[src/rtl/alu_op_issuer.sv]
// Issues one command at a time to a combinational arithmetic unit and returns
// the captured result, with divide-by-zero status, over a valid/ready response port.
module alu_op_issuer #(
  parameter int N  = 4,
  parameter int M  = 4,
  parameter int CW = 8
) (
  input  logic          clk,
  input  logic          rst,
  input  logic          cmd_valid,
  output logic          cmd_ready,
  input  logic [N-1:0]  cmd_a,
  input  logic [N-1:0]  cmd_b,
  input  logic [M-2:0]  cmd_op,
  input  logic          cmd_chain,
  output logic [N-1:0]  au_a,
  output logic [N-1:0]  au_b,
  output logic [M-2:0]  au_op,
  input  logic [N-1:0]  au_result,
  output logic          rsp_valid,
  input  logic          rsp_ready,
  output logic [N-1:0]  rsp_data,
  output logic [M-2:0]  rsp_op,
  output logic          rsp_divz,
  output logic [CW-1:0] op_count,
  output logic          busy
);

  localparam logic [M-2:0] OP_DIV = (M-1)'(3);

  typedef enum logic [1:0] {
    IDLE  = 2'd0,
    DRIVE = 2'd1,
    RESP  = 2'd2
  } state_t;

  state_t        r_state;
  state_t        w_nextState;
  logic          w_accept;
  logic          w_rspFire;
  logic          w_divz;
  logic [N-1:0]  w_result;

  logic [N-1:0]  r_auA;
  logic [N-1:0]  r_auB;
  logic [M-2:0]  r_auOp;
  logic [N-1:0]  r_acc;
  logic [N-1:0]  r_rspData;
  logic [M-2:0]  r_rspOp;
  logic          r_rspDivz;
  logic [CW-1:0] r_opCount;

  // The unit's output is undefined on divide by zero, so it is replaced by all ones.
  assign w_divz   = (r_auOp == OP_DIV) && (r_auB == '0);
  assign w_result = w_divz ? '1 : au_result;

  always_ff @(posedge clk) begin
    if (rst) begin
      r_state <= IDLE;
    end else begin
      r_state <= w_nextState;
    end
  end

  always_comb begin
    w_nextState = r_state;
    w_accept    = 1'b0;
    w_rspFire   = 1'b0;
    cmd_ready   = 1'b0;
    rsp_valid   = 1'b0;
    busy        = 1'b0;
    case (r_state)
      IDLE: begin
        cmd_ready = 1'b1;
        if (cmd_valid) begin
          w_accept    = 1'b1;
          w_nextState = DRIVE;
        end
      end
      DRIVE: begin
        busy        = 1'b1;
        w_nextState = RESP;
      end
      RESP: begin
        busy      = 1'b1;
        rsp_valid = 1'b1;
        if (rsp_ready) begin
          w_rspFire   = 1'b1;
          w_nextState = IDLE;
        end
      end
      default: begin
        w_nextState = IDLE;
      end
    endcase
  end

  // Operand registers change only on accept so the unit's inputs never glitch.
  always_ff @(posedge clk) begin
    if (rst) begin
      r_auA     <= '0;
      r_auB     <= '0;
      r_auOp    <= '0;
      r_acc     <= '0;
      r_rspData <= '0;
      r_rspOp   <= '0;
      r_rspDivz <= 1'b0;
      r_opCount <= '0;
    end else begin
      if (w_accept) begin
        r_auA  <= cmd_chain ? r_acc : cmd_a;
        r_auB  <= cmd_b;
        r_auOp <= cmd_op;
      end
      if (r_state == DRIVE) begin
        r_rspData <= w_result;
        r_rspOp   <= r_auOp;
        r_rspDivz <= w_divz;
        r_acc     <= w_result;
      end
      if (w_rspFire) begin
        r_opCount <= r_opCount + 1'b1;
      end
    end
  end

  assign au_a     = r_auA;
  assign au_b     = r_auB;
  assign au_op    = r_auOp;
  assign rsp_data = r_rspData;
  assign rsp_op   = r_rspOp;
  assign rsp_divz = r_rspDivz;
  assign op_count = r_opCount;

endmodule

[config.mk]
export PLATFORM = asap7
export DESIGN_NAME = alu_op_issuer
export DESIGN_NICKNAME = d
export VERILOG_FILES = /design/src/rtl/alu_op_issuer.sv
export SDC_FILE = /design/constraint.sdc
export NUM_CORES = 1
export LEC_CHECK = 0
export ABC_CLOCK_PERIOD_IN_PS = 320
export BUFFER_PORTS_ARGS = -buffer_cell BUFx2_ASAP7_75t_R
export CAP_MARGIN = 15
export CORE_MARGIN = 1
export CORE_UTILIZATION = 40
export CORNER = TC
export CTS_BUF_LIST = BUFx4_ASAP7_75t_R BUFx8_ASAP7_75t_R
export CTS_CLUSTER_SIZE = 24
export DETAILED_ROUTE_END_ITERATION = 10
export MAX_ROUTING_LAYER = M5
export PLACE_DENSITY_LB_ADDON = 0.1
export SKIP_LAST_GASP = 1
export SYNTH_ARGS = -nofsm -noshare
export SYNTH_HDL_FRONTEND = slang
export SYNTH_SLANG_ARGS = --single-unit
[constraint.sdc]
# times in ps, capacitances in fF
create_clock -name clk -period 320 [get_ports clk]
set_clock_uncertainty 10 [all_clocks]
set_input_delay 64 -clock clk [delete_from_list [all_inputs] [get_ports clk]]
set_output_delay 64 -clock clk [all_outputs]
set_load 2 [all_outputs]
[asap7_excerpts/config.mk]
# From asap7/config.mk (excerpt)
# The design's config.mk overrides what is set with ?=.
export DONT_USE_CELLS          = *x1p*_ASAP7* *xp*_ASAP7*
export DONT_USE_CELLS          += SDF* ICG*
export IO_PLACER_H             ?= M4
export IO_PLACER_V             ?= M5
export MIN_ROUTING_LAYER       ?= M2
export MIN_CLK_ROUTING_LAYER   ?= M4
export MAX_ROUTING_LAYER       ?= M7
[asap7_excerpts/tech.lef]
# From asap7/lef/asap7_tech_1x_201209.lef (excerpt)
LAYER M1
  TYPE ROUTING ;
  DIRECTION VERTICAL ;
  PITCH 0.036 ;
  WIDTH 0.018 ;
END M1
LAYER M2
  TYPE ROUTING ;
  DIRECTION HORIZONTAL ;
  WIDTH 0.018 ;
  PITCH 0.045 0.036 ;
END M2
LAYER M3
  TYPE ROUTING ;
  DIRECTION VERTICAL ;
  PITCH 0.036 ;
  WIDTH 0.018 ;
END M3
LAYER M4
  TYPE ROUTING ;
  DIRECTION HORIZONTAL ;
  PITCH 0.048 ;
  WIDTH 0.024 ;
END M4
LAYER M5
  TYPE ROUTING ;
  DIRECTION VERTICAL ;
  PITCH 0.048 ;
  WIDTH 0.024 ;
END M5
LAYER M6
  TYPE ROUTING ;
  DIRECTION HORIZONTAL ;
  PITCH 0.064 ;
  WIDTH 0.032 ;
END M6
LAYER M7
  TYPE ROUTING ;
  DIRECTION VERTICAL ;
  PITCH 0.064 ;
  WIDTH 0.032 ;
  TYPE ROUTING ;
  DIRECTION VERTICAL ;
END M7
# From asap7/lef/asap7sc7p5t_28_R_1x_220121a.lef (excerpt)
SITE asap7sc7p5t
  CLASS CORE ;
  SIZE 0.054 BY 0.270 ;
END asap7sc7p5t
[asap7_excerpts/setRC.tcl]
# From asap7/setRC.tcl (excerpt)
# Resistance in kohm and capacitance in fF, per um of wire. Final timing uses extracted values instead.
set_layer_rc -layer M2 -resistance 4.62311E-02 -capacitance 1.84542E-01
set_layer_rc -layer M3 -resistance 3.63251E-02 -capacitance 1.53955E-01
set_layer_rc -layer M4 -resistance 2.03083E-02 -capacitance 1.89434E-01
set_layer_rc -layer M5 -resistance 1.93005E-02 -capacitance 1.71593E-01
set_layer_rc -layer M6 -resistance 1.18619E-02 -capacitance 1.76146E-01
set_layer_rc -layer M7 -resistance 1.25311E-02 -capacitance 1.47030E-01
set_wire_rc -signal -resistance 3.23151E-02 -capacitance 1.73323E-01
set_wire_rc -clock -resistance 5.13971E-02 -capacitance 1.44549E-01
[asap7_excerpts/cells.lib]
/* Parts of the Liberty data used for synthesis and timing (excerpt, values as in the source). It
   holds, for a selection of cell families, the type with the most instances after synthesis (run
   1). Some cells of the worst setup path after layout (run 1) are included. Some of that path's
   arcs have their delay table, with only the index points near the path's slews and loads. All
   files have the units and conditions of the first. Everything else is left out. */
/* asap7/lib/NLDM/asap7sc7p5t_AO_RVT_TT_nldm_211120.lib.gz */
library (asap7sc7p5t_AO_RVT_TT_nldm_211120) {
  delay_model : table_lookup;
  capacitive_load_unit (1,ff);
  leakage_power_unit : "1pW";
  time_unit : "1ps";
  voltage_unit : "1V";
  nom_temperature : 25;
  nom_voltage : 0.7;
  operating_conditions (PVT_0P7V_25C) {
    process : 1;
    temperature : 25;
    voltage : 0.7;
  }
  cell (AO21x1_ASAP7_75t_R) {
    area : 0.08748;
    leakage_power () {
      value : 121.333;
    }
    pin (Y) {
      direction : output;
      function : "(A1 * A2) + (B)";
    }
    pin (A1) {
      direction : input;
      capacitance : 0.556025;
    }
    pin (A2) {
      direction : input;
      capacitance : 0.57002;
    }
    pin (B) {
      direction : input;
      capacitance : 0.570737;
    }
  }
}
/* asap7/lib/NLDM/asap7sc7p5t_INVBUF_RVT_TT_nldm_220122.lib.gz */
library (asap7sc7p5t_INVBUF_RVT_TT_nldm_211120) {
  lu_table_template (delay_template_7x7_x1) {
    variable_1 : input_net_transition;
    variable_2 : total_output_net_capacitance;
  }
  cell (BUFx2_ASAP7_75t_R) {
    area : 0.0729;
    pin (Y) {
      direction : output;
      function : "A";
      timing () {
        related_pin : "A";
        timing_sense : positive_unate;
        timing_type : combinational;
        cell_fall (delay_template_7x7_x1) {
          index_1 ("10, 20");
          index_2 ("1.44, 2.88, 5.76");
          values ( \
            "20.1543, 23.2247, 28.4881", \
            "23.8343, 26.8191, 32.0155" \
          );
        }
      }
    }
    pin (A) {
      direction : input;
      capacitance : 0.534279;
    }
  }
  cell (INVx1_ASAP7_75t_R) {
    area : 0.04374;
    leakage_power () {
      value : 51.1588;
    }
    pin (Y) {
      direction : output;
      function : "!A";
      timing () {
        related_pin : "A";
        timing_sense : negative_unate;
        timing_type : combinational;
        cell_fall (delay_template_7x7_x1) {
          index_1 ("20, 40, 80");
          index_2 ("0.72, 1.44");
          values ( \
            "10.1061, 13.3743", \
            "13.269, 17.8226", \
            "17.3575, 23.7179" \
          );
        }
      }
    }
    pin (A) {
      direction : input;
      capacitance : 0.619928;
    }
  }
}
/* asap7/lib/NLDM/asap7sc7p5t_OA_RVT_TT_nldm_211120.lib.gz */
library (asap7sc7p5t_OA_RVT_TT_nldm_211120) {
  cell (OA211x2_ASAP7_75t_R) {
    area : 0.11664;
    leakage_power () {
      value : 158.446;
    }
    pin (Y) {
      direction : output;
      function : "(A1 * B * C) + (A2 * B * C)";
    }
    pin (A1) {
      direction : input;
      capacitance : 0.488092;
    }
    pin (A2) {
      direction : input;
      capacitance : 0.516908;
    }
    pin (B) {
      direction : input;
      capacitance : 0.393812;
    }
    pin (C) {
      direction : input;
      capacitance : 0.404454;
    }
  }
}
/* asap7/lib/NLDM/asap7sc7p5t_SEQ_RVT_TT_nldm_220123.lib */
library (asap7sc7p5t_SEQ_RVT_TT_nldm_220123) {
  lu_table_template (delay_template_7x7) {
    variable_1 : input_net_transition;
    variable_2 : total_output_net_capacitance;
  }
  cell (DFFHQNx1_ASAP7_75t_R) {
    area : 0.2916;
    leakage_power () {
      value : 229.737;
    }
    pin (QN) {
      direction : output;
      function : "IQN";
      timing () {
        related_pin : "CLK";
        timing_sense : non_unate;
        timing_type : rising_edge;
        cell_rise (delay_template_7x7) {
          index_1 ("10, 20, 40");
          index_2 ("2.88, 5.76");
          values ( \
            "61.4278, 74.7336", \
            "64.6866, 77.9935", \
            "70.0953, 83.3979" \
          );
        }
      }
    }
    pin (CLK) {
      direction : input;
      capacitance : 0.474736;
    }
    pin (D) {
      direction : input;
      capacitance : 0.558822;
    }
    ff (IQN,IQNN) {
      clocked_on : "CLK";
      next_state : "!D";
    }
  }
}
/* asap7/lib/NLDM/asap7sc7p5t_SIMPLE_RVT_TT_nldm_211120.lib.gz */
library (asap7sc7p5t_SIMPLE_RVT_TT_nldm_211120) {
  lu_table_template (delay_template_7x7_x1) {
    variable_1 : input_net_transition;
    variable_2 : total_output_net_capacitance;
  }
  cell (AND3x1_ASAP7_75t_R) {
    area : 0.08748;
    leakage_power () {
      value : 100.76;
    }
    pin (Y) {
      direction : output;
      function : "(A * B * C)";
    }
    pin (A) {
      direction : input;
      capacitance : 0.589755;
    }
    pin (B) {
      direction : input;
      capacitance : 0.553015;
    }
    pin (C) {
      direction : input;
      capacitance : 0.55229;
    }
  }
  cell (NAND2x1_ASAP7_75t_R) {
    area : 0.08748;
    pin (Y) {
      direction : output;
      function : "(!A) + (!B)";
      timing () {
        related_pin : "A";
        timing_sense : negative_unate;
        timing_type : combinational;
        cell_rise (delay_template_7x7_x1) {
          index_1 ("20, 40, 80");
          index_2 ("1.44, 2.88, 5.76");
          values ( \
            "18.7545, 24.5881, 36.0576", \
            "25.3203, 32.1452, 43.7216", \
            "34.8475, 43.9521, 58.3469" \
          );
        }
      }
      timing () {
        related_pin : "B";
        timing_sense : negative_unate;
        timing_type : combinational;
        cell_fall (delay_template_7x7_x1) {
          index_1 ("20, 40");
          index_2 ("0.72, 1.44, 2.88");
          values ( \
            "10.2158, 13.1088, 17.7457", \
            "12.9037, 16.8992, 23.1671" \
          );
        }
      }
    }
    pin (A) {
      direction : input;
      capacitance : 0.990183;
    }
    pin (B) {
      direction : input;
      capacitance : 0.990331;
    }
  }
}
======== The excerpt's cells in the synthesized netlist (run 1) ========
cells by type
  cell type                      count  area of all instances (µm²)
  INVx1                          32     1.400
  DFFHQNx1                       29     8.456
  OA211x2                        15     1.750
  AND3x1                         10     0.875
  AO21x1                         10     0.875
  NAND2x1                        9      0.787
  BUFx2                          6      0.437
  types not in the excerpt (19)  45     4.870
  all cells                      156    19.450

======== Cell delays on the worst setup path of the routed design (run 1) ========
With extracted wires. A load is pins plus wire; the timer also models wire resistance, so a delay can differ from the table's value at that load.
start of the path
  kind .................................... reg2out
  launch clock arrival .................... 53.7 ps
arc by arc
  cell type  pins       edges         input wire delay (ps)  input transition (ps)  fanout  load (fF)  cell delay (ps)  arrival at the output (ps)
  DFFHQNx1   CLK -> QN  rise -> rise  0.0                    19.9                   5       3.62       67.9             121.5
  INVx1      A -> Y     rise -> fall  0.4                    44.4                   2       1.21       17.0             138.9
  BUFx3      A -> Y     fall -> fall  0.0                    18.6                   10      7.17       28.7             167.6
  NAND2x1    A -> Y     fall -> rise  0.5                    21.7                   2       1.80       20.7             188.9
  NAND2x1    B -> Y     rise -> fall  0.2                    24.3                   1       0.65       10.5             199.5
  BUFx2      A -> Y     fall -> fall  0.1                    11.5                   1       2.14       22.1             221.7
end of the path
  arrival time ............................ 221.8 ps
  data required time ...................... 246.0 ps
  path slack .............................. 24.2 ps

==> impl_metrics.sql, run 1 <==
INSERT INTO impl_metrics (metric_group, metric, value, unit) VALUES
('route', 'post_drt_wl_per_cell', '1.55', 'um'),
('logic_synthesis', 'synthesis.nets', '176', ''),
('logic_synthesis', 'post_synth_inst_count', '156', ''),
('setup_path', 'crit_type', 'reg -> out', ''),
('layout', 'area_growth_syn_to_layout', '28.5', '%'),
('logic_synthesis', 'synth.top_cells.by_area', 'DFFHQNx1 43%, OA211x2 9.0%, INVx1 7.2%, AND3x1 4.5%, AO21x1 4.5%', ''),
('route', 'drt_drc_violations_left', '0', ''),
('floorplan', 'die_width', '8.97', 'um'),
('route', 'dr_total_vias', '1514', ''),
('logic_synthesis', 'postSynthRegisterBits', '29', ''),
('logic_synthesis', 'yosysWarnings', '1', ''),
('setup_path', 'timing.critical_path.buf_inv', '3', ''),
('floorplan', 'io_pins', '50', ''),
('setup_path', 'worst_ep_arrival_time', '222', 'ps'),
('clock_network', 'cts_num_sinks', '29', ''),
('sta', 'setup-violations-final', '0', ''),
('global_route', 'grt_pass1_vias', '1514', ''),
('logic_synthesis', 'netlist.area_leader.share', '43.5', '%'),
('floorplan', 'die_height', '8.97', 'um'),
('global_route', 'largest_net_degree_at_the_start_of_global_routing', '24', ''),
('power_and_ir_drop', 'p_leak', '21.7', 'nW'),
('clock_network', 'numCtsBuffers', '5', ''),
('clock_network', 'cts_tree', 'built', ''),
('global_route', 'global_route.overflow_total', '0', ''),
('sta', 'fmax', '3.38', 'GHz'),
('clock_network', 'cts_hold_buffers', '0', ''),
('setup_path', 'crit_path_start_kind', 'flop', ''),
('logic_synthesis', 'post-synth-top-area-cell', 'DFFHQNx1', ''),
('sta', 'slew-limit-headroom', '57.0', '%'),
('sta', 'report.final.hold_viol_count', '0', ''),
('layout', 'n_fill_cell', '264', ''),
('layout', 'finalNonFillerCells', '258', ''),
('logic_synthesis', 'postSynth.topFlopCell', 'DFFHQNx1', ''),
('clock_network', 'clock_latency', '54', 'ps'),
('setup_path', 'cpMaxStageDelayCell', 'DFFHQNx1', ''),
('sta', 'holdWs', '25.1', 'ps'),
('route', 'ant_nets', '0', ''),
('global_route', 'grt_first_pass_wirelength', '652', 'um'),
('clock_network', 'clockRootBuffer', 'BUFx4', ''),
('power_and_ir_drop', 'vdd.ir_drop.worst', '1.90', 'mV'),
('layout', 'fraction_of_layout_cells_with_a_size_suffix_above_1', '44.7', '%'),
('run_status', 'outcome', 'completed', ''),
('logic_synthesis', 'seq_total_area_yosys', '43.5', '%'),
('setup_path', 'cpMostUsedCell', 'NAND2x1', ''),
('route', 'dr.first_iter.drc_count', '38', ''),
('flow_run', 'cap_violations', '0', ''),
('placed_design', 'routabilityCongestion', '0.551', ''),
('placed_design', 'placed_area', '24.1', 'um^2'),
('floorplan', 'std_cell_core_area', '46.7', 'um^2'),
('placed_design', 'port-buffer-count', '49', ''),
('route', 'drtPass1Iterations', '3', ''),
('route', 'avgViaCountPerCell', '5.87', ''),
('global_route', 'grt_use_total', '8.60', '%'),
('layout', 'final_design_area_no_fill', '25.0', 'um^2'),
('setup_path', 'path_delay_family', 'flip-flops', ''),
('clock_network', 'postCtsSetupBuffers', '0', ''),
('sta', 'timing_max_transition_violations_final', '0', ''),
('clock_network', 'cts_resized', '0', ''),
('setup_path', 'crit_path_max_incr_delay', '68', 'ps'),
('sta', 'setup_total_negative_slack', '0', 'ps'),
('setup_path', 'timing.critical_path.cells', 'INVx1 -> BUFx3 -> NAND2x1 -> NAND2x1 -> BUFx2', ''),
('logic_synthesis', 'synth_area_per_cell', '0.125', 'um^2'),
('min_path', 'hold_path_class', 'in -> reg', ''),
('sta', 'worstMarginPinSlew', '138', 'ps'),
('clock_network', 'htreeDepth', '2', ''),
('route', 'route.final.wire_length', '400', 'um'),
('logic_synthesis', 'synth.cells.most_frequent', '32 x INVx1, 29 x DFFHQNx1, 15 x OA211x2', ''),
('floorplan', 'initial_utilization', '41.7', '%'),
('setup_path', 'required', '246', 'ps'),
('clock_network', 'clockBufferDepth', '2', ''),
('setup_path', 'critical_path_peak_fanout', '10', '');
[layer usage]
metal  routed length (um)  track usage [%]
M4                     32             2.99
M6                      0                -
M7                      0                -
M5                     31             4.07
M2                    162             14.3
M3                    174             11.3
[cell families after synthesis]
| family | Yosys count | synth area share (%) |
|---|---|---|
| buffers and inverters | 41 | 10.9 |
| flip-flops | 29 | 43.5 |
| AND/OR/NAND/NOR | 51 | 24.1 |
| AO/OA/AOI/OAI | 34 | 20.6 |
| XOR/XNOR | 1 | 0.825 |
[cell usage in the layout, fill, tap and decap left out, types with 4 or more instances in the layout]
| master | Yosys | layout |
|---|---|---|
| DFFHQNx1 | 29 | 29 |
| OA211x2 | 15 | 15 |
| INVx1 | 32 | 32 |
| BUFx2 | 6 | 49 |
| OR3x1 | 8 | 8 |
| AO21x1 | 10 | 10 |
| NAND2x1 | 9 | 9 |
| OR2x2 | 8 | 8 |
| AOI211x1 | 4 | 4 |
| AND3x1 | 10 | 10 |
| BUFx4 | 0 | 5 |
[final cells by class]
cell class / count / area (um^2) / share of cell area [%]
clock buffers: 7 / 0.860 / 3.44
clock inverters: 1 / 0.0583 / 0.233
inverters: 33 / 1.46 / 5.83
multi-input cells: 86 / 8.86 / 35.5
flip-flops and latches: 29 / 8.46 / 33.8
well taps: 50 / 1.46 / 5.83
repair buffers: 52 / 3.83 / 15.3
[worst reg2reg max path, stage by stage, from the launching register on]
cell	delay, ps
DFFHQNx1	68
INVx1	17
OR5x1	65
OR4x1	53
NAND2x2	13
[registers in the layout, indices dropped and copies added (netlist names)]
signal	count
au_a	4
au_b	4
au_op	3
op_count	8
r_state	2
rsp_data	4
rsp_divz	1
rsp_op	3
[where the power goes]
part | total, mW | leakage [nW] | internal (mW) | switching (mW)
sequential | 0.119 | 6.48 | 0.116 | 0.00364
clock | 0.0863 | 1.13 | 0.0496 | 0.0366
combinational | 0.0465 | 14.1 | 0.0240 | 0.0226
total | 0.252 | 21.7 | 0.189 | 0.0628
[per-stage QoR]
step / utilization (%) / power, mW / setup WS (ps)
floorplan: - / 0.156 / 86.5
global placement: 51.6 / 0.170 / 61.7
detailed placement: 51.6 / 0.170 / 58.4
CTS: 53.6 / 0.254 / 22.7
global route: 53.6 / 0.260 / 14.5
finish: 53.6 / 0.252 / 24.2
[path summary, 6_finish.rpt]
check        startpoint           to  slack [ps]  cells past startpoint
max          r_state[0]         busy          24                      5
min                 rst      au_a[1]          25                      2
max reg2reg  r_state[0]  op_count[7]          82                      4
min reg2reg     au_a[3]      au_a[3]          48                      1
Power figures use the tool's default switching activity.
==> run 2: changes to the inputs <==
- ABC_CLOCK_PERIOD_IN_PS: 320 -> 311
- CORE_MARGIN: 1 -> 2
- SKIP_LAST_GASP: 1 -> unset
- clock period: 320 -> 311 ps (I/O delays scaled with it)
==> impl_metrics.sql, run 2 (synthesis gave the netlist of run 1 again) <==
INSERT INTO impl_metrics (metric_group, metric, value, unit) VALUES
('placed_design', 'hpwlAfterDp', '368', 'um'),
('route', 'dr.first_iter.drc_count', '19', ''),
('layout', 'multi_input_area', '8.86', 'um^2'),
('setup_path', 'crit_path_start_kind', 'flop', ''),
('floorplan', 'io_pins', '50', ''),
('placed_design', 'routabilityCongestion', '0.582', ''),
('route', 'dr_total_vias', '1523', ''),
('setup_path', 'worst_setup_path_end_kind', 'output port', ''),
('sta', 'report.final.hold_viol_count', '0', ''),
('clock_network', 'htreeDepth', '2', ''),
('clock_network', 'cts_tree', 'built', ''),
('global_route', 'global_route.overflow_total', '0', ''),
('floorplan', 'std_cell_core_area', '46.7', 'um^2'),
('power_and_ir_drop', 'p_leak', '21.6', 'nW'),
('layout', 'final_design_area_no_fill', '24.9', 'um^2'),
('sta', 'setup-violations-final', '0', ''),
('clock_network', 'clock_latency', '53', 'ps'),
('sta', 'grt_setup_unrepaired', 'no', ''),
('floorplan', 'die_width', '11.0', 'um'),
('floorplan', 'initial_utilization', '41.7', '%'),
('power_and_ir_drop', 'cellPowerDensity', '10200', 'mW/mm^2'),
('global_route', 'grt_pass1_vias', '1547', ''),
('route', 'drt_drc_violations_left', '0', ''),
('route', 'ant_nets', '0', ''),
('sta', 'period_share', '95.7', '%'),
('global_route', 'grt_use_total', '6.14', '%'),
('sta', 'fmax', '3.36', 'GHz'),
('setup_path', 'required', '239', 'ps'),
('layout', 'fraction_of_layout_cells_with_a_size_suffix_above_1', '44.4', '%'),
('layout', 'area_growth_syn_to_layout', '27.8', '%'),
('flow_run', 'cap_violations', '0', ''),
('clock_network', 'clockRootBuffer', 'BUFx4', ''),
('clock_network', 'postCtsSetupBuffers', '0', ''),
('layout', 'register_area', '8.46', 'um^2'),
('setup_path', 'critical_path_peak_fanout', '10', ''),
('min_path', 'hold_path_class', 'in -> reg', ''),
('layout', 'leading_cell_types_in_the_layout_fill_and_taps_excluded', '49 x BUFx2, 32 x INVx1, 29 x DFFHQNx1, 15 x OA211x2', ''),
('floorplan', 'die_height', '11.0', 'um'),
('floorplan', 'design.die.area', '120', 'um^2'),
('sta', 'worstMarginPinSlew', '141', 'ps'),
('clock_network', 'clockBufferDepth', '2', ''),
('layout', 'n_fill_cell', '253', ''),
('placed_design', 'placed_area', '24.1', 'um^2'),
('floorplan', 'std_cell_rows', '25', ''),
('clock_network', 'numCtsBuffers', '5', ''),
('route', 'drtPass1Iterations', '2', ''),
('setup_path', 'worst_ep_arrival_time', '226', 'ps'),
('route', 'route.m4.wl', '52', 'um'),
('clock_network', 'cts.clk_slew.worst_paths', '19', 'ps'),
('route', 'route.final.wire_length', '464', 'um'),
('sta', 'post-route-min-period', '298', 'ps'),
('clock_network', 'cts_hold_buffers', '0', ''),
('route', 'post_drt_wl_per_cell', '1.81', 'um'),
('clock_network', 'cts_resized', '0', ''),
('setup_path', 'crit_type', 'reg -> out', ''),
('clock_network', 'cts_num_sinks', '29', ''),
('route', 'drt-m2-wl', '175', 'um'),
('layout', 'mostFrequentLayoutCell', 'BUFx2', ''),
('sta', 'slew-limit-headroom', '55.9', '%'),
('route', 'avgViaCountPerCell', '5.93', ''),
('sta', 'setup_total_negative_slack', '0', 'ps'),
('layout', 'finalNetCount', '227', ''),
('run_status', 'outcome', 'completed', ''),
('global_route', 'largest_net_degree_at_the_start_of_global_routing', '24', ''),
('layout', 'antennaDiodeCount', '0', ''),
('power_and_ir_drop', 'vdd.ir_drop.worst', '2.10', 'mV'),
('global_route', 'grt_first_pass_wirelength', '732', 'um'),
('layout', 'largest_register_ff_count', '8', ''),
('route', 'amount_of_wire_on_m3_after_detailed_routing', '198', 'um'),
('sta', 'timing_max_transition_violations_final', '0', ''),
('placed_design', 'port-buffer-count', '49', '');
-- run 2: final cells by class --
class / count / share of cell area, %
Multi-Input combinational cell: 86 / 35.7
Timing Repair Buffer: 52 / 15.4
Clock buffer: 7 / 3.17
Tap cell: 50 / 5.87
Inverter: 33 / 5.87
Sequential cell: 29 / 34.0
-- run 2: through the flow --
| stage | hold slack [ps] | setup slack [ps] | util [%] | cells | total power [mW] |
|---|---|---|---|---|---|
| finish | 24.1 | 13.2 | 53.3 | 257 | 0.253 |
| global route | 22.8 | 2.84 | 53.3 | 257 | 0.259 |
| CTS | 24.1 | 13.9 | 53.3 | 257 | 0.254 |
| detailed placement | 48.4 | 51.1 | 51.6 | 250 | 0.176 |
| global placement | 48.6 | 54.6 | 51.6 | 250 | 0.175 |
| floorplan | 46.4 | 79.3 | - | 156 | 0.160 |
-- run 2: worst paths after layout --
kind,from,cells past startpoint,slack [ps],to
max reg2reg,r_state[1],3,68,op_count[7]
min,rst,2,24,au_a[3]
max,r_state[0],5,13,busy
min reg2reg,au_a[0],1,48,au_a[0]
-- run 2: worst max-delay path, stage by stage (launching register included) --
cell and delay (ps):
DFFHQNx1 69, INVx1 18, BUFx3 29, NAND2x1 21
NAND2x1 11, BUFx2 23
-- run 2: where the power goes --
part	switching (mW)	total (mW)	internal, mW	leakage (nW)
registers	0.00393	0.123	0.119	6.48
logic	0.0234	0.0480	0.0247	14.1
clock network	0.0361	0.0814	0.0453	0.955
total	0.0634	0.253	0.189	21.6
-- run 2: per-layer routing --
layer / vias up / GRT usage (%) / share of wire, %
M6: 0 / - / 0
M7: - / - / 0
M1: 618 / - / -
M3: 80 / 8.54 / 43
M4: 30 / 3.35 / 11
M2: 795 / 8.92 / 38
M5: 0 / 2.53 / 8.0
==> run 3: changes to the inputs <==
- ABC_AREA: unset -> 1
==> impl_metrics.sql, run 3 <==
INSERT INTO impl_metrics (metric_group, metric, value, unit) VALUES
('min_path', 'worst_hold_path.num_cells', '2', ''),
('sta', 'worstMarginPinSlew', '126', 'ps'),
('placed_design', 'port-buffer-count', '49', ''),
('global_route', 'largest_net_degree_at_the_start_of_global_routing', '17', ''),
('logic_synthesis', 'postSynth.topFlopCell', 'DFFHQNx1', ''),
('power_and_ir_drop', 'design_power_total', '0.252', 'mW'),
('route', 'dr_total_vias', '1432', ''),
('placed_design', 'hpwlAfterDp', '353', 'um'),
('power_and_ir_drop', 'comb_power_share', '19.0', '%'),
('setup_path', 'critical_path_peak_fanout', '6', ''),
('route', 'post_drt_wl_per_cell', '1.63', 'um'),
('run_status', 'outcome', 'completed', ''),
('floorplan', 'std_cell_core_area', '47.7', 'um^2'),
('logic_synthesis', 'synth.distinct_cells', '25', ''),
('floorplan', 'io_pins', '50', ''),
('clock_network', 'numCtsBuffers', '5', ''),
('layout', 'finalNetCount', '233', ''),
('layout', 'area_growth_syn_to_layout', '25.8', '%'),
('logic_synthesis', 'synth_area_per_cell', '0.127', 'um^2'),
('route', 'route.final.wire_length', '428', 'um'),
('logic_synthesis', 'synth.cell_area', '20.4', 'um^2'),
('global_route', 'grt_use_total', '5.70', '%'),
('route', 'drt_drc_violations_left', '0', ''),
('power_and_ir_drop', 'clk_pwr_share', '32.2', '%'),
('route', 'amount_of_wire_on_m3_after_detailed_routing', '184', 'um'),
('placed_design', 'routabilityCongestion', '0.594', ''),
('sta', 'timing_max_transition_violations_final', '0', ''),
('setup_path', 'r2r-end', 'op_count[4]', ''),
('sta', 'setup_total_negative_slack', '0', 'ps'),
('clock_network', 'htreeDepth', '2', ''),
('global_route', 'grt_first_pass_wirelength', '673', 'um'),
('setup_path', 'worst_setup_path_end_kind', 'output port', ''),
('setup_path', 'required', '239', 'ps'),
('logic_synthesis', 'postSynthRegisterBits', '29', ''),
('floorplan', 'die_height', '11.1', 'um'),
('route', 'dr.first_iter.drc_count', '13', ''),
('logic_synthesis', 'synthesis.nets', '181', ''),
('clock_network', 'cts.clk_slew.worst_paths', '18', 'ps'),
('logic_synthesis', 'post_synth_inst_count', '161', ''),
('logic_synthesis', 'synth.top_cells.by_area', 'DFFHQNx1 41%, OA21x2 13%, AOI21x1 6.8%, INVx1 6.8%, NOR2x1 6.0%', ''),
('power_and_ir_drop', 'p_leak', '22.3', 'nW'),
('flow_run', 'cap_violations', '0', ''),
('route', 'ant_nets', '0', ''),
('power_and_ir_drop', 'power.sequential.fraction', '48.8', '%'),
('layout', 'mostFrequentLayoutCell', 'BUFx2', ''),
('clock_network', 'cts_tree', 'built', ''),
('min_path', 'holdCritStartpoint', 'cmd_valid', ''),
('route', 'route.m4.wl', '55', 'um'),
('logic_synthesis', 'post-synth-top-area-cell', 'DFFHQNx1', ''),
('sta', 'period_share', '96.0', '%'),
('logic_synthesis', 'yosys.cell_count.top_type', 'INVx1', ''),
('logic_synthesis', 'yosysWarnings', '1', ''),
('sta', 'fmax', '3.35', 'GHz'),
('power_and_ir_drop', 'cellPowerDensity', '9790', 'mW/mm^2'),
('logic_synthesis', 'seq_total_area_yosys', '41.4', '%'),
('clock_network', 'clockRootBuffer', 'BUFx4', ''),
('layout', 'antennaDiodeCount', '0', ''),
('power_and_ir_drop', 'p_sw_share', '25.5', '%'),
('clock_network', 'cts_num_sinks', '29', ''),
('setup_path', 'crit_path_start_kind', 'flop', ''),
('route', 'drt-m2-wl', '161', 'um'),
('floorplan', 'std_cell_rows', '25', ''),
('setup_path', 'rr_startpoint', 'r_state[1]', ''),
('min_path', 'worst_hold_path.endpoint', 'r_state[0]', ''),
('sta', 'grt_setup_unrepaired', 'no', ''),
('floorplan', 'initial_utilization', '42.8', '%'),
('global_route', 'grt_pass1_vias', '1434', ''),
('sta', 'setup-violations-final', '0', ''),
('layout', 'multi_input_area', '9.64', 'um^2'),
('min_path', 'hold_path_class', 'in -> reg', ''),
('power_and_ir_drop', 'cell_internal_pwr', '0.187', 'mW'),
('route', 'avgViaCountPerCell', '5.44', ''),
('layout', 'leading_cell_types_in_the_layout_fill_and_taps_excluded', '49 x BUFx2, 32 x INVx1, 28 x DFFHQNx1, 26 x OA21x2, 14 x NOR2x1', ''),
('clock_network', 'cts_hold_buffers', '0', ''),
('global_route', 'global_route.overflow_total', '0', ''),
('logic_synthesis', 'netlist.area_leader.share', '41.4', '%'),
('layout', 'register_area', '8.47', 'um^2'),
('setup_path', 'worst_ep_arrival_time', '226', 'ps'),
('floorplan', 'design.die.area', '124', 'um^2'),
('sta', 'post-route-min-period', '299', 'ps'),
('route', 'drtPass1Iterations', '2', ''),
('sta', 'report.final.hold_viol_count', '0', ''),
('setup_path', 'worst_r2r_path_depth', '5', ''),
('layout', 'largest_register_ff_count', '8', ''),
('sta', 'slew-limit-headroom', '60.7', '%'),
('floorplan', 'die_width', '11.1', 'um'),
('setup_path', 'setup.reg_to_reg.worst_slack', '87', 'ps'),
('clock_network', 'clock_latency', '53', 'ps'),
('power_and_ir_drop', 'net-switching-power', '0.0643', 'mW'),
('power_and_ir_drop', 'vdd.ir_drop.worst', '2.30', 'mV'),
('layout', 'fraction_of_layout_cells_with_a_size_suffix_above_1', '44.6', '%'),
('layout', 'n_fill_cell', '280', ''),
('logic_synthesis', 'synth.cells.most_frequent', '32 x INVx1, 29 x DFFHQNx1, 26 x OA21x2', ''),
('clock_network', 'clockBufferDepth', '2', ''),
('setup_path', 'crit_type', 'reg -> out', ''),
('logic_synthesis', 'synthArstFlopShare', '0', '%');
run 3: metal layers:
metal	part of all wire, %	vias up	track usage [%]
M1	-	608	-
M2	38	721	8.44
M3	43	73	7.71
M4	13	30	3.27
M5	6.1	0	2.27
M6	0	0	-
M7	0	-	-
run 3: per-stage QoR:
step | util (%) | hold WS (ps) | instance area, um^2 | worst slack, ps | std cells
2_1_floorplan | - | 45.6 | 20.4 | 83.2 | 161
3_3_place_gp | 52.2 | 47.3 | 24.9 | 63.4 | 256
3_5_place_dp | 52.2 | 48.9 | 24.9 | 62.1 | 256
4_1_cts | 53.8 | 17.3 | 25.7 | 2.25 | 263
5_1_grt | 53.9 | 13.7 | 25.7 | 5.07 | 263
6_report | 53.9 | 16.4 | 25.7 | 12.4 | 263
run 3: power by group through the flow:
stage | clock, mW | combinational [mW] | sequential, mW
floorplan | 0 | 0.0359 | 0.126
global placement | 0 | 0.0480 | 0.127
detailed placement | 0 | 0.0486 | 0.127
CTS | 0.0826 | 0.0488 | 0.123
global route | 0.0861 | 0.0506 | 0.123
finish | 0.0811 | 0.0479 | 0.123
run 3: cell families (layout without fill, tap and decap cells):
family	count (synthesis)	after routing	synth area share (%)
buffers and inverters	41	93	11.5
AND/OR/NAND/NOR	40	40	20.9
flip-flops	29	29	41.4
AO/OA/AOI/OAI	51	51	26.2
run 3: repair_timing:
action / in CTS / in global routing
setup buffers: 0 / 0
setup endpoints to repair: 0 / 1
resized for setup: 0 / 1
run 3: critical path, stage by stage (launching register included):
cell,delay [ps]
DFFHQNx1,75
INVx4,21
NOR2x2,23
OR2x6,32
BUFx2,22
run 3: how the worst max path moves through the flow:
stage | slack (ps) | depth (start not counted) | end | from
4_1_cts | 2 | 3 | busy | r_state[0]
2_1_floorplan | 83 | 6 | rsp_data[1] | r_state[0]
3_3_place_gp | 63 | 3 | busy | r_state[0]
5_1_grt | 5 | 4 | busy | r_state[1]
6_report | 12 | 4 | busy | r_state[1]
3_5_place_dp | 62 | 3 | busy | r_state[0]
run 3: cell type report:
type / count / share of cell area [%]
Inverter: 36 / 6.63
Tap cell: 50 / 5.67
Sequential cell: 29 / 32.9
Multi-Input combinational cell: 91 / 37.5
Clock buffer: 7 / 3.06
Timing Repair Buffer: 50 / 14.2
